[src/rtl/call_controller.sv]
// Call controller: UI commands and network messages drive
// a five-state call FSM that owns a one-deep transmit slot.
module call_controller #(
  parameter int TIMEOUT_CYC = 1000,
  parameter int MAX_RETRY   = 3
) (
  input  logic       clk,
  input  logic       reset,
  input  logic       cmd_valid,
  input  logic [2:0] cmd,
  input  logic [7:0] cmd_addr,
  output logic       cmd_ready,
  output logic       net_tx_valid,
  input  logic       net_tx_ready,
  output logic [2:0] net_tx_type,
  output logic [7:0] net_tx_addr,
  input  logic       net_rx_valid,
  input  logic [2:0] net_rx_type,
  input  logic [7:0] net_rx_addr,
  output logic       incoming_call,
  output logic [7:0] inc_address,
  output logic [2:0] call_state,
  output logic       audio_en,
  output logic       err
);

  localparam int TW =
    (TIMEOUT_CYC > 0) ? $clog2(TIMEOUT_CYC + 1) : 1;
  localparam int RW =
    (MAX_RETRY > 0) ? $clog2(MAX_RETRY + 1) : 1;
  localparam logic [TW-1:0] TLOAD = TW'(TIMEOUT_CYC);
  localparam logic [RW-1:0] MAXR  = RW'(MAX_RETRY);

  localparam logic [2:0] M_INIT   = 3'd0;
  localparam logic [2:0] M_REQ    = 3'd1;
  localparam logic [2:0] M_ACK    = 3'd2;
  localparam logic [2:0] M_REJ    = 3'd3;
  localparam logic [2:0] M_HANGUP = 3'd4;

  localparam logic [2:0] C_INIT   = 3'd0;
  localparam logic [2:0] C_CALL   = 3'd1;
  localparam logic [2:0] C_ACCEPT = 3'd2;
  localparam logic [2:0] C_REJECT = 3'd3;
  localparam logic [2:0] C_END    = 3'd4;

  typedef enum logic [2:0] {
    S_IDLE     = 3'd0,
    S_INCOMING = 3'd1,
    S_OUTGOING = 3'd2,
    S_BUSY     = 3'd3,
    S_INIT     = 3'd5
  } state_t;

  state_t        state_q, state_d;
  logic          tx_valid_q, tx_valid_d;
  logic [2:0]    tx_type_q, tx_type_d;
  logic [7:0]    tx_addr_q, tx_addr_d;
  logic [7:0]    peer_q, peer_d;
  logic [7:0]    inc_q, inc_d;
  logic [TW-1:0] timer_q, timer_d;
  logic [RW-1:0] retry_q, retry_d;
  logic          sent_q, sent_d;
  logic          err_q, err_d;
  logic          icall_q, icall_d;
  logic          audio_q, audio_d;

  logic tx_xfer;
  logic cmd_go;
  logic rx_peer;
  logic in_call;
  logic auto_rej;
  logic req_done;

  assign tx_xfer  = tx_valid_q & net_tx_ready;
  assign cmd_go   = cmd_valid & cmd_ready;
  assign rx_peer  = net_rx_valid & (net_rx_addr == peer_q);
  assign in_call  = (state_q == S_INCOMING) |
                    (state_q == S_OUTGOING) |
                    (state_q == S_BUSY);
  // a stranger calling while we are engaged gets a REJ
  // only if the tx slot is free right now
  assign auto_rej = net_rx_valid & in_call &
                    (net_rx_type == M_REQ) &
                    (net_rx_addr != peer_q) &
                    ~tx_valid_q;
  // the timeout only runs once the CALL_REQ has left
  assign req_done = sent_q |
                    (tx_xfer & (tx_type_q == M_REQ));

  assign cmd_ready     = ~tx_valid_q & ~net_rx_valid;
  assign net_tx_valid  = tx_valid_q;
  assign net_tx_type   = tx_type_q;
  assign net_tx_addr   = tx_addr_q;
  assign incoming_call = icall_q;
  assign inc_address   = inc_q;
  assign call_state    = state_q;
  assign audio_en      = audio_q;
  assign err           = err_q;

  // next-state, tx slot, timer and retry bookkeeping
  always_comb begin
    state_d    = state_q;
    tx_valid_d = tx_valid_q;
    tx_type_d  = tx_type_q;
    tx_addr_d  = tx_addr_q;
    peer_d     = peer_q;
    inc_d      = inc_q;
    timer_d    = timer_q;
    retry_d    = retry_q;
    sent_d     = sent_q;
    err_d      = 1'b0;

    if (tx_xfer) begin
      tx_valid_d = 1'b0;
      if (tx_type_q == M_REQ)
        sent_d = 1'b1;
    end

    if (auto_rej) begin
      tx_valid_d = 1'b1;
      tx_type_d  = M_REJ;
      tx_addr_d  = net_rx_addr;
    end

    unique case (state_q)
      S_INIT: begin
        if (net_rx_valid && net_rx_type == M_INIT) begin
          state_d = S_IDLE;
        end else if (cmd_go && cmd == C_INIT) begin
          tx_valid_d = 1'b1;
          tx_type_d  = M_INIT;
          tx_addr_d  = cmd_addr;
        end
      end
      S_IDLE: begin
        if (net_rx_valid && net_rx_type == M_REQ) begin
          peer_d  = net_rx_addr;
          inc_d   = net_rx_addr;
          state_d = S_INCOMING;
        end else if (cmd_go && cmd == C_CALL) begin
          peer_d     = cmd_addr;
          tx_valid_d = 1'b1;
          tx_type_d  = M_REQ;
          tx_addr_d  = cmd_addr;
          retry_d    = '0;
          timer_d    = TLOAD;
          sent_d     = 1'b0;
          state_d    = S_OUTGOING;
        end
      end
      S_INCOMING: begin
        if (rx_peer && net_rx_type == M_HANGUP) begin
          state_d = S_IDLE;
        end else if (cmd_go && cmd == C_ACCEPT) begin
          tx_valid_d = 1'b1;
          tx_type_d  = M_ACK;
          tx_addr_d  = peer_q;
          state_d    = S_BUSY;
        end else if (cmd_go && cmd == C_REJECT) begin
          tx_valid_d = 1'b1;
          tx_type_d  = M_REJ;
          tx_addr_d  = peer_q;
          state_d    = S_IDLE;
        end
      end
      S_OUTGOING: begin
        if (rx_peer && net_rx_type == M_ACK) begin
          state_d = S_BUSY;
        end else if (rx_peer && net_rx_type == M_REJ) begin
          state_d = S_IDLE;
          err_d   = 1'b1;
        end else if (cmd_go && cmd == C_END) begin
          tx_valid_d = 1'b1;
          tx_type_d  = M_HANGUP;
          tx_addr_d  = peer_q;
          state_d    = S_IDLE;
        end else if (req_done) begin
          if (timer_q != '0) begin
            timer_d = timer_q - TW'(1);
          end else if (retry_q < MAXR) begin
            // resend waits at zero until the slot is free
            if (!tx_valid_q && !auto_rej) begin
              tx_valid_d = 1'b1;
              tx_type_d  = M_REQ;
              tx_addr_d  = peer_q;
              retry_d    = retry_q + RW'(1);
              timer_d    = TLOAD;
              sent_d     = 1'b0;
            end
          end else begin
            state_d = S_IDLE;
            err_d   = 1'b1;
          end
        end
      end
      S_BUSY: begin
        if (rx_peer && net_rx_type == M_HANGUP) begin
          state_d = S_IDLE;
        end else if (cmd_go && cmd == C_END) begin
          tx_valid_d = 1'b1;
          tx_type_d  = M_HANGUP;
          tx_addr_d  = peer_q;
          state_d    = S_IDLE;
        end
      end
      default: begin
        state_d = S_INIT;
      end
    endcase

    icall_d = (state_d == S_INCOMING);
    audio_d = (state_d == S_BUSY);
  end

  // state and registered outputs
  always_ff @(posedge clk) begin
    if (reset) begin
      state_q    <= S_INIT;
      tx_valid_q <= 1'b0;
      tx_type_q  <= '0;
      tx_addr_q  <= '0;
      peer_q     <= '0;
      inc_q      <= '0;
      timer_q    <= '0;
      retry_q    <= '0;
      sent_q     <= 1'b0;
      err_q      <= 1'b0;
      icall_q    <= 1'b0;
      audio_q    <= 1'b0;
    end else begin
      state_q    <= state_d;
      tx_valid_q <= tx_valid_d;
      tx_type_q  <= tx_type_d;
      tx_addr_q  <= tx_addr_d;
      peer_q     <= peer_d;
      inc_q      <= inc_d;
      timer_q    <= timer_d;
      retry_q    <= retry_d;
      sent_q     <= sent_d;
      err_q      <= err_d;
      icall_q    <= icall_d;
      audio_q    <= audio_d;
    end
  end

endmodule

[config.mk]
export PLATFORM = ihp-sg13g2
export DESIGN_NAME = call_controller
export DESIGN_NICKNAME = d
export VERILOG_FILES = /design/src/rtl/call_controller.sv
export SDC_FILE = /design/constraint.sdc
export NUM_CORES = 1
export LEC_CHECK = 0
export ABC_AREA = 1
export ABC_CLOCK_PERIOD_IN_PS = 1900
export BUFFER_PORTS_ARGS = -buffer_cell sg13g2_buf_2
export CORE_ASPECT_RATIO = 0.5
export CORE_MARGIN = 22
export CORE_UTILIZATION = 38
export DETAILED_ROUTE_END_ITERATION = 6
export SLEW_MARGIN = 20
export SYNTH_ARGS = -nofsm -noshare
export SYNTH_HDL_FRONTEND = slang
export SYNTH_SLANG_ARGS = --single-unit
export TNS_END_PERCENT = 50
[constraint.sdc]
create_clock -name clk -period 1.9 [get_ports clk]
set_input_delay 0.095 -clock clk [delete_from_list [all_inputs] [get_ports clk]]
set_output_delay 0.095 -clock clk [all_outputs]
set_load 0.01 [all_outputs]
# [Yosys cells after proc, flatten, opt, wreduce, memory -nomap -nowiden]
# Index checks and enable logic that the tools add are counted.
[word_totals] regBits=47 in_bits=27 output_inout_bits=27 elab_cells=191
[classes] n_addsub=2 magnitude_cmp=1 n_eq_ne=28 mux=109 n_bitwise=15 reduce_logical=24
[op_table] cell="8-bit two-way mux" count=19
[op_table] cell="3-bit two-way mux" count=31
[op_table] cell="10-bit two-way mux" count=9
[op_table] cell="8-bit case mux with 5 select lines" count=1
[op_table] cell="1-bit two-way mux" count=34
[op_table] cell="3-bit case mux with 5 select lines" count=2
[op_table] cell="3-bit by 2-bit equality test with 1-bit output (second input constant)" count=7
[op_table] cell="10-bit case mux with 2 select lines" count=1
[op_table] cell="2-bit two-way mux" count=9
[op_table] cell="3-bit by 1-bit equality test with 1-bit output (second input constant)" count=5
[op_table] cell="2-bit != test (second input constant)" count=7
[op_table] cell="1-bit logical AND" count=11
[op_table] cell="10-bit AND reduction" count=1
[op_table] cell="10-bit nonzero test" count=1
[op_table] cell="10-bit by 1-bit subtractor with 10-bit output (second input constant)" count=1
[op_table] cell="1-bit bitwise AND" count=9
[op_table] cell="3-bit equality test (second input constant)" count=3
[op_table] cell="3-bit zero test" count=3
[op_table] cell="9-bit AND reduction" count=1
[op_table] cell="8-bit equality test" count=1
[op_table] cell="8-bit != test" count=1
[op_table] cell="3-bit by 1-bit != test with 1-bit output (second input constant)" count=2
[op_table] cell="1-bit case mux with 5 select lines" count=1
[op_table] cell="2-bit by 1-bit != test with 1-bit output (second input constant)" count=2
[op_table] cell="other kinds (10)" count=17

# [Longest topological paths before layout]
# Gate-level depths: netlist (run 1).
[logic_depth] depth_word=17 ltp_mapped=15 depth_no_buf=15

# [Worst setup path after synthesis (run 1)]
# OpenSTA, ideal clock, no wires.
[synth_path] path_type="reg-to-reg" from="register timer_q[0]" to="register tx_addr_q[7] (netlist: net_tx_addr[7])" setup_ns=0.118 arrival_ns=1.295 t_required_ns=1.782 slack_ns=0.487 path_stages_with_launch=12 path_buffers=0 synth_period_minus_slack_ns=1.413 path_cell_list="dfrbpq_1 -> nor2_2 -> nand4_1 -> nor3_2 -> nand4_1 -> nor3_2 -> nand2_2 -> nand2_2 -> nand2b_1 -> nand2_1 -> nor2b_1 -> nor2b_1"
[synth_via] elab_chain_len=7
[synth_rtl] item="from (decl)" line_no="60" source="logic [TW-1:0] timer_q, timer_d;"
[synth_rtl] item="from (signal assigned)" line_no="237" source="timer_q <= timer_d;"
[synth_rtl] item="10-bit nonzero test" line_no="178" source="if (timer_q != '0) begin"
[synth_rtl] item="8-bit two-way mux" line_no="178"
[synth_rtl] item="8-bit two-way mux" line_no="177" source="end else if (req_done) begin"
[synth_rtl] item="8-bit two-way mux" line_no="172" source="end else if (cmd_go && cmd == C_END) begin"
[synth_rtl] item="8-bit two-way mux" line_no="169" source="end else if (rx_peer && net_rx_type == M_REJ) begin"
[synth_rtl] item="8-bit two-way mux" line_no="167" source="if (rx_peer && net_rx_type == M_ACK) begin"
[synth_rtl] item="8-bit case mux with 5 select lines" line_no="125" source="unique case (state_q)"
[synth_rtl] item="to (signal assigned)" line_no="234" source="tx_addr_q <= tx_addr_d;"
[synth_rtl] item="to (decl)" line_no="57" source="logic [7:0] tx_addr_q, tx_addr_d;"
# Every way passes these cells.
# A chain may end at the register's enable or synchronous reset.

# [Worst setup path after layout (run 1)]
[layout_path] from="register timer_q[0]" to="register tx_addr_q[3] (netlist: net_tx_addr[3])"
# Same word-level chain as after synthesis.

==> flow_metrics.env, run 1 <==
export IMPL_grt_pass1_vias=3040
export IMPL_area_delta_synth_final_pct=19.78
export IMPL_synth_top_area_cell="dfrbpq_1"
export IMPL_routedWlPerCell_um=21.00
export IMPL_min_path_cells=2
export IMPL_die_area_um2=27780
export IMPL_root_buffer="buf_8"
export IMPL_firstDrtPassIters=4
export IMPL_overflow=0
export IMPL_htreeDepth=3
export IMPL_cts_buffers=9
export IMPL_finalCritPeriodShare_pct=88.11
export IMPL_grtUsageTotal_pct=5.917
export IMPL_ys_flop_type="dfrbpq_1"
export IMPL_critPathRequiredTime_ps=1960
export IMPL_ff2ff_path_depth=12
export IMPL_synth_seq_cells=47
export IMPL_final_fill_count=939
export IMPL_setup_ws_ps=226.0
export IMPL_critPathMaxFanout=8
export IMPL_drv_slew=0
export IMPL_vias=2923
export IMPL_yosysUniqueCellTypes=29
export IMPL_yosys_warnings=1
export IMPL_place_ws_ps=188.4
export IMPL_drv_fanout=0
export IMPL_clock_skew_ps=3.286
export IMPL_end_kind="register"
export IMPL_worst_setup_path_start_kind="register"
export IMPL_n_tap_cell=0
export IMPL_synth_top_cell_area_share_pct=41.57
export IMPL_drc_errors=0
export IMPL_final_nets=582
export IMPL_fmax_mhz=597.4
export IMPL_hold_path_class="in2reg"
export IMPL_clkLatencyLatePin_ps=180
export IMPL_cts_buffer_depth=2
export IMPL_max_slew_worst_pin_slew_ps=286.5
export IMPL_die_h_um=129.4
export IMPL_ir_drop_uv=8681
export IMPL_finalHoldViolCount=0
export IMPL_netlist_top_cells_area="dfrbpq_1, a21oi_1, nand2_1"
export IMPL_syn_avg_cell_area_um2=12.82
export IMPL_crit_type="reg2reg"
export IMPL_start_util_pct=39.09
export IMPL_grt_max_degree=9
export IMPL_drive_gt1_share_pct=14.62
export IMPL_rsz0062_at_grt="no"
export IMPL_ff_latch_area_um2=2302
export IMPL_antenna_found_initial=0
export IMPL_cts_num_sinks=47
export IMPL_io_pins=54
export IMPL_p_leak_nw=485.7
export IMPL_grt_first_pass_wirelength_mm=18.51
export IMPL_dp_hpwl_mm=9.587
export IMPL_max_cap_violations=0
export IMPL_synth_cells=432
export IMPL_core_area_um2=14170
export IMPL_clk_pin_slew_ps=30
export IMPL_cts_tree="built"
export IMPL_status="completed"
export IMPL_path_cells="nor2_2 -> nand4_1 -> nor3_2 -> nand4_1 -> nor3_2 -> nand2_2 -> nand2_2 -> buf_2 -> nand2_1 -> nand2b_1 -> nor2b_1 -> nor2b_1"
export IMPL_vias_per_cell=5.276
export IMPL_gp_congestion=0.5121
export IMPL_fin_area_um2=6635
export IMPL_multi_input_area_um2=2800
export IMPL_worst_slew_margin_rel_pct=88.57
export IMPL_layout_min_cycle_time_ps=1674
export IMPL_finalSetupTns_ps=0
export IMPL_crit_path_max_incr_delay_ps=220
export IMPL_placement_io_buffers=53
export IMPL_drt_total_wl_mm=11.63
export IMPL_total_power_mw=2.074
export IMPL_antenna_cells=0
export IMPL_die_x_um=214.7
export IMPL_placed_area_um2=6408
export IMPL_crit_arrival_ps=1740
export IMPL_netlist_area_um2=5539
export IMPL_ant_nets=0
export IMPL_setup_viol=0
export IMPL_yosysSeqAreaShare_pct=41.57
export IMPL_rows=22
export IMPL_crit_slowest_cell="dfrbpq_1"
export IMPL_powerDensity_nw_per_um2=312.6
export IMPL_drt_first_iter_violations=156
-- per-layer routing --
layer   vias to the layer above  global-route usage [%]  part of all wire, %  wire (um)
Metal1                     1633                       -                    -          -
Metal2                     1260                   14.55                   53       6223
Metal3                       30                   9.751                   45       5226
Metal4                        0                       0                  1.6        185
Metal5                        -                       0                    0          0
-- final cells by class --
class | count | area share, %
timing repair buffer | 78 | 10.06
tie | 47 | 5.141
clock inverter | 1 | 0.08203
clock buffer | 9 | 3.199
sequential | 47 | 34.70
inverter | 55 | 4.621
multi-input combinational | 317 | 42.19
-- where the power goes --
part	internal (mW)	switching [mW]	total (mW)
combinational	0.0517	0.0769	0.129
clock	0.349	0.251	0.601
sequential	1.34	0.00333	1.34
total	1.74	0.331	2.07
-- state kept, by name, indices dropped and copies added, names as in the netlist --
register / cells
audio_en: 1
call_state: 3
err: 1
inc_address: 8
incoming_call: 1
net_tx_addr: 8
net_tx_type: 3
net_tx_valid: 1
peer_q: 8
retry_q: 2
sent_q: 1
timer_q: 10
-- worst paths after layout --
| kind | to | slack [ps] | start |
|---|---|---|---|
| min | net_tx_type[0] | 110 | reset |
| max reg2reg | net_tx_addr[3] | 230 | timer_q[0] |
| min reg2reg | inc_address[0] | 280 | inc_address[0] |
| max | net_tx_addr[3] | 230 | timer_q[0] |
-- Yosys cell counts (5+ instances only) --
cell type / number
a21oi_1: 65
buf_1: 8
dfrbpq_1: 47
inv_1: 53
nand2_1: 76
nand2_2: 5
nand2b_1: 11
nand3_1: 19
nor2_1: 35
nor2_2: 5
nor2b_1: 35
nor3_1: 7
o21ai_1: 36
xnor2_1: 7
-- cell usage in the layout (no fill, tap or decap), types with 22 or more instances in the layout --
master	instances
dfrbpq_1	47
o21ai_1	36
buf_2	56
nand2_1	76
a21oi_1	65
buf_1	22
inv_1	54
nor2_1	35
tiehi	47
nor2b_1	35
-- kinds of logic after synthesis --
kind of cell           after synthesis  synth area share (%)
AO/OA/AOI/OAI                      105                 17.52
XOR/XNOR                             9                 2.358
buffers and inverters               67                 7.763
flip-flops                          47                 41.57
other                                1                0.1310
AND/OR/NAND/NOR                    203                 30.66
-- metrics by stage --
| stage | hold slack, ps | std cells | util (%) |
|---|---|---|---|
| global placement | 277.3 | 543 | 45.22 |
| CTS | 100.9 | 553 | 46.76 |
| floorplan | 147.7 | 478 | - |
| finish | 107.2 | 554 | 46.82 |
| detailed placement | 278.1 | 543 | 45.22 |
| global route | 100.1 | 554 | 46.82 |
-- critical path, delay by kind of cell, from the launching register on --
kind	cells	cell delay, ps
AND/OR/NAND/NOR	11	1200
flip-flops	1	220
buffers and inverters	1	130
-- what timing repair did --
action,CTS,global route
setup buffers,0,1
hold buffers,0,0
endpoints found under the setup margin,0,6
gates resized for setup,0,1
(Power assumes the default switching activity.)
==> run 2: changes to the inputs <==
--- a/config.mk
+++ b/config.mk
@@ -12,6 +12,7 @@
 export CORE_MARGIN = 22
 export CORE_UTILIZATION = 38
 export DETAILED_ROUTE_END_ITERATION = 6
+export MAX_ROUTING_LAYER = Metal4
 export SLEW_MARGIN = 20
 export SYNTH_ARGS = -nofsm -noshare
 export SYNTH_HDL_FRONTEND = slang
==> flow_metrics.env, run 2 (same netlist as run 1, synthesis figures left out) <==
export IMPL_status="completed"
export IMPL_whs_endpoint="net_tx_type[0]"
export IMPL_die_x_um=214.7
export IMPL_drv_fanout=0
export IMPL_htreeDepth=3
export IMPL_end_kind="register"
export IMPL_cp_top_family="simple AND/OR/NAND/NOR gates"
export IMPL_regMostFlops="timer_q"
export IMPL_dp_hpwl_mm=9.587
export IMPL_fmax_mhz=595.4
export IMPL_layout_min_cycle_time_ps=1680
export IMPL_route_layer_metal2_wl_mm=6.241
export IMPL_p_leak_nw=485.7
export IMPL_drt_total_wl_mm=11.62
export IMPL_fin_area_um2=6635
export IMPL_powerDensity_nw_per_um2=312.9
export IMPL_p_sw_mw=0.3327
export IMPL_switching_share_pct=16.03
export IMPL_clk_pin_slew_ps=30
export IMPL_power_frac_clock_pct=29.0
export IMPL_drc_errors=0
export IMPL_hold_buffers=0
export IMPL_pwr_share_comb_pct=6.2
export IMPL_ant_nets=0
export IMPL_crit_type="reg2reg"
export IMPL_ff2ff_path_depth=12
export IMPL_finalCritPeriodShare_pct=88.40
export IMPL_root_buffer="buf_8"
export IMPL_path_cells="nor2_2 -> nand4_1 -> nor3_2 -> nand4_1 -> nor3_2 -> nand2_2 -> nand2_2 -> buf_2 -> nand2_1 -> nand2b_1 -> nor2b_1 -> nor2b_1"
export IMPL_overflow=0
export IMPL_crit_slowest_cell="dfrbpq_1"
export IMPL_start_util_pct=39.09
export IMPL_largest_reg_flops=10
export IMPL_area_delta_synth_final_pct=19.78
export IMPL_layout_commonest_cell="nand2_1"
export IMPL_rr_endpoint="net_tx_addr[3]"
export IMPL_critPathMaxFanout=8
export IMPL_finalHoldViolCount=0
export IMPL_rows=22
export IMPL_max_cap_violations=0
export IMPL_wl_metal4_um=165
export IMPL_antenna_found_initial=0
export IMPL_vias=2957
export IMPL_die_h_um=129.4
export IMPL_crit_path_max_incr_delay_ps=220
export IMPL_routedWlPerCell_um=20.97
export IMPL_grt_max_degree=9
export IMPL_placement_io_buffers=53
export IMPL_r2r_start="timer_q[0]"
export IMPL_placed_area_um2=6408
export IMPL_gp_congestion=0.6331
export IMPL_crit_arrival_ps=1740
export IMPL_drt_first_iter_violations=169
export IMPL_hold_path_class="in2reg"
export IMPL_core_area_um2=14170
export IMPL_worst_slew_margin_rel_pct=88.66
export IMPL_drv_slew=0
export IMPL_hold_start="reset"
export IMPL_cts_buffers=9
export IMPL_min_path_cells=2
export IMPL_firstDrtPassIters=4
export IMPL_io_pins=54
export IMPL_vias_per_cell=5.338
export IMPL_final_nets=582
export IMPL_rsz0062_at_grt="no"
export IMPL_max_slew_worst_pin_slew_ps=284.3
export IMPL_worst_setup_path_start_kind="register"
export IMPL_ir_drop_uv=8700
export IMPL_clock_skew_ps=2.802
export IMPL_grtUsageTotal_pct=8.282
export IMPL_grt_first_pass_wirelength_mm=18.58
export IMPL_critPathRequiredTime_ps=1960
export IMPL_final_cell_mix="nand2_1, a21oi_1, buf_2, inv_1"
export IMPL_antenna_cells=0
export IMPL_cts_tree="built"
export IMPL_grt_pass1_vias=3058
export IMPL_r2r_slack_ps=220
export IMPL_n_tap_cell=0
export IMPL_finalSetupTns_ps=0
export IMPL_clkLatencyLatePin_ps=180
export IMPL_cts_buffer_depth=2
export IMPL_drive_gt1_share_pct=14.62
export IMPL_setup_viol=0
export IMPL_cts_num_sinks=47
export IMPL_power_internal_mw=1.743
export IMPL_die_area_um2=27780
export IMPL_crit_buf_inv=1
export IMPL_seq_power_share_pct=64.8
export IMPL_wl_metal3_mm=5.210
## run 2: cell type report
cell class              count  area, um2
tie cells                  47      341.1
fillers                   939       7535
multi-input cells         317       2800
flip-flops and latches     47       2302
inverters                  55      306.6
repair buffers             78      667.7
clock inverters             1      5.443
clock buffers               9      212.3
## run 2: worst max-delay path by stage
stage / from / to / slack, ps / cells past startpoint
3_3_place_gp: net_tx_valid / net_tx_addr[3] / 260 / 14
5_1_grt: net_tx_valid / net_tx_addr[3] / 30 / 14
6_report: timer_q[0] / net_tx_addr[3] / 220 / 12
4_1_cts: timer_q[0] / net_tx_addr[3] / 180 / 12
3_5_place_dp: timer_q[0] / net_tx_addr[3] / 190 / 12
2_1_floorplan: timer_q[0] / net_tx_addr[7] / 490 / 11
## run 2: worst register-to-register path: stages, from the launching register on
cell      delay (ps)
dfrbpq_1         220
nor2_2            90
nand4_1          220
nor3_2           150
nand4_1          200
nor3_2           160
nand2_2           80
nand2_2           50
buf_2            130
nand2_1           80
nand2b_1          50
nor2b_1          100
nor2b_1           40
## run 2: power by group through the flow
stage          Combinational [mW]  Clock (mW)  Sequential [mW]
2_1_floorplan              0.0738           0             1.36
3_3_place_gp                0.126           0             1.36
3_5_place_dp                0.128           0             1.36
4_1_cts                     0.128       0.619             1.34
5_1_grt                     0.145       0.654             1.34
6_report                    0.129       0.602             1.34
## run 2: per-stage QoR
stage          util [%]  hold slack [ps]  setup slack (ps)  cells  power, mW
2_1_floorplan         -            147.7             487.2    478      1.431
3_3_place_gp      45.22            277.3             259.2    543      1.484
3_5_place_dp      45.22            278.1             188.4    543      1.485
4_1_cts           46.76            100.9             175.7    553      2.092
5_1_grt           46.82            101.8             25.47    554      2.143
6_report          46.82            106.4             220.5    554      2.076
## run 2: what timing repair did
item / CTS / global route
setup buffers: 0 / 1
resized for setup: 0 / 1
setup endpoints to repair: 0 / 4
## run 2: layer usage
metal | track usage (%) | vias to the layer above | part of all wire, %
Metal5 | - | - | 0
Metal1 | - | 1634 | -
Metal2 | 14.48 | 1286 | 54
Metal4 | 0 | 0 | 1.4
Metal3 | 9.826 | 37 | 45
==> run 3: changes to the inputs <==
--- a/config.mk
+++ b/config.mk
@@ -8,7 +8,6 @@
 export ABC_AREA = 1
 export ABC_CLOCK_PERIOD_IN_PS = 1900
 export BUFFER_PORTS_ARGS = -buffer_cell sg13g2_buf_2
-export CORE_ASPECT_RATIO = 0.5
 export CORE_MARGIN = 22
 export CORE_UTILIZATION = 38
 export DETAILED_ROUTE_END_ITERATION = 6
==> flow_metrics.env, run 3 (same netlist as run 1, synthesis figures left out) <==
export IMPL_hold_path_class="in2reg"
export IMPL_clk_pin_slew_ps=60
export IMPL_drive_gt1_share_pct=14.47
export IMPL_p_leak_nw=488.0
export IMPL_drv_slew=0
export IMPL_grtUsageTotal_pct=8.434
export IMPL_firstDrtPassIters=4
export IMPL_placement_io_buffers=53
export IMPL_cts_buffer_depth=2
export IMPL_crit_arrival_ps=1880
export IMPL_gp_congestion=0.6376
export IMPL_finalHoldViolCount=0
export IMPL_vias=2998
export IMPL_grt_first_pass_wirelength_mm=18.59
export IMPL_ant_nets=0
export IMPL_io_pins=54
export IMPL_drc_errors=0
export IMPL_die_x_um=164.7
export IMPL_die_h_um=164.7
export IMPL_grt_pass1_vias=3141
export IMPL_min_path_cells=2
export IMPL_dp_hpwl_mm=9.652
export IMPL_grt_use_metal2_pct=14.65
export IMPL_final_cell_mix="nand2_1, a21oi_1, inv_1, buf_2"
export IMPL_r2r_start="timer_q[0]"
export IMPL_cp_startpoint="timer_q[0]"
export IMPL_setup_viol=0
export IMPL_core_area_um2=14120
export IMPL_rows=31
export IMPL_placed_area_um2=6399
export IMPL_path_cells="nor2_2 -> nand4_1 -> nor3_2 -> nand4_1 -> nor3_2 -> nand2_2 -> nand2_2 -> buf_2 -> nand2_1 -> nand2b_1 -> nor2b_1 -> nor2b_1"
export IMPL_regMostFlops="timer_q"
export IMPL_layout_commonest_cell="nand2_1"
export IMPL_cts_setup_buffers=0
export IMPL_crit_slowest_cell="nand4_1"
export IMPL_finalCritPeriodShare_pct=92.27
export IMPL_wl_metal3_mm=5.402
export IMPL_ff2ff_path_depth=12
export IMPL_max_slew_worst_pin_slew_ps=296.8
export IMPL_place_ws_ps=177.0
export IMPL_stdcell_count=553
export IMPL_placed_cells=542
export IMPL_overflow=0
export IMPL_vias_per_cell=5.421
export IMPL_die_area_um2=27140
export IMPL_powerDensity_nw_per_um2=287.1
export IMPL_crit_type="reg2reg"
export IMPL_drt_first_iter_violations=128
export IMPL_max_cap_violations=0
export IMPL_drt_total_wl_mm=11.67
export IMPL_root_buffer="buf_4"
export IMPL_htreeDepth=3
export IMPL_fin_area_um2=6550
export IMPL_cts_buffers=9
export IMPL_antenna_found_initial=0
export IMPL_layout_min_cycle_time_ps=1753
export IMPL_route_layer_metal2_wl_mm=5.992
export IMPL_area_delta_synth_final_pct=18.24
export IMPL_status="completed"
export IMPL_ctsResizeCount=0
export IMPL_top_usage_layer="Metal2"
export IMPL_worst_setup_path_start_kind="register"
export IMPL_cts_tree="built"
export IMPL_critPathMaxFanout=8
export IMPL_routedWlPerCell_um=21.11
export IMPL_final_nets=581
export IMPL_crit_path_max_incr_delay_ps=240
export IMPL_hold_start="reset"
export IMPL_final_util_pct=46.40
export IMPL_hold_buffers=0
export IMPL_ir_drop_uv=3191
export IMPL_clkLatencyLatePin_ps=240
export IMPL_rsz0062_at_grt="yes"
export IMPL_fmax_mhz=570.4
export IMPL_grt_max_degree=9
export IMPL_grt_use_metal3_pct=10.13
export IMPL_total_power_mw=1.880
export IMPL_worst_slew_margin_rel_pct=88.16
export IMPL_start_util_pct=39.24
export IMPL_clock_skew_ps=13.10
export IMPL_drv_fanout=0
export IMPL_critPathRequiredTime_ps=2020
export IMPL_n_tap_cell=0
export IMPL_cts_num_sinks=47
export IMPL_wl_metal4_um=279
export IMPL_setup_ws_ps=146.9
export IMPL_end_kind="register"
export IMPL_antenna_cells=0
export IMPL_use_metal4_pct=0
export IMPL_largest_reg_flops=10
-- run 3: cell types whose count changed in the layout (fill, tap and decap cells not counted) --
cell / previous run / this run
buf_2: 56 / 54
buf_4: 0 / 10
buf_8: 9 / 0
-- run 3: final cells by class --
type | instances | area [um2]
fillers | 918 | 7568
multi-input cells | 317 | 2800
flip-flops and latches | 47 | 2302
repair buffers | 77 | 664.1
tie cells | 47 | 341.1
inverters | 55 | 306.6
clock buffers | 9 | 130.6
clock inverters | 1 | 5.443
-- run 3: per-stage QoR --
stage                     TNS (ps)  hold slack, ps
after CTS                        0           47.94
after detailed placement         0           278.0
after global routing        -12.83           47.73
final                            0           51.65
after floorplan                  0           147.7
after global placement           0           275.3
-- run 3: metal layers --
| layer | share of wire [%] | vias up |
|---|---|---|
| Metal5 | 0 | - |
| Metal4 | 2.4 | 0 |
| Metal3 | 46 | 63 |
| Metal2 | 51 | 1305 |
| Metal1 | - | 1630 |
-- run 3: path summary, 6_finish.rpt --
check                   endpoint  slack [ps]
setup / recovery  net_tx_addr[6]         150
hold / removal        timer_q[1]          50
setup reg to reg  net_tx_addr[6]         150
hold reg to reg   inc_address[0]         290
-- run 3: power breakdown --
group	internal (mW)	switching, mW	total (mW)
Sequential	1.33	0.00317	1.34
Combinational	0.0526	0.0776	0.130
Clock	0.176	0.236	0.413
-- run 3: worst max-delay path, delay by kind of cell (launching register included) --
family	cells	cell delay, ps
buffers and inverters	1	130
and+or+nand+nor	11	1290
DFF	1	230
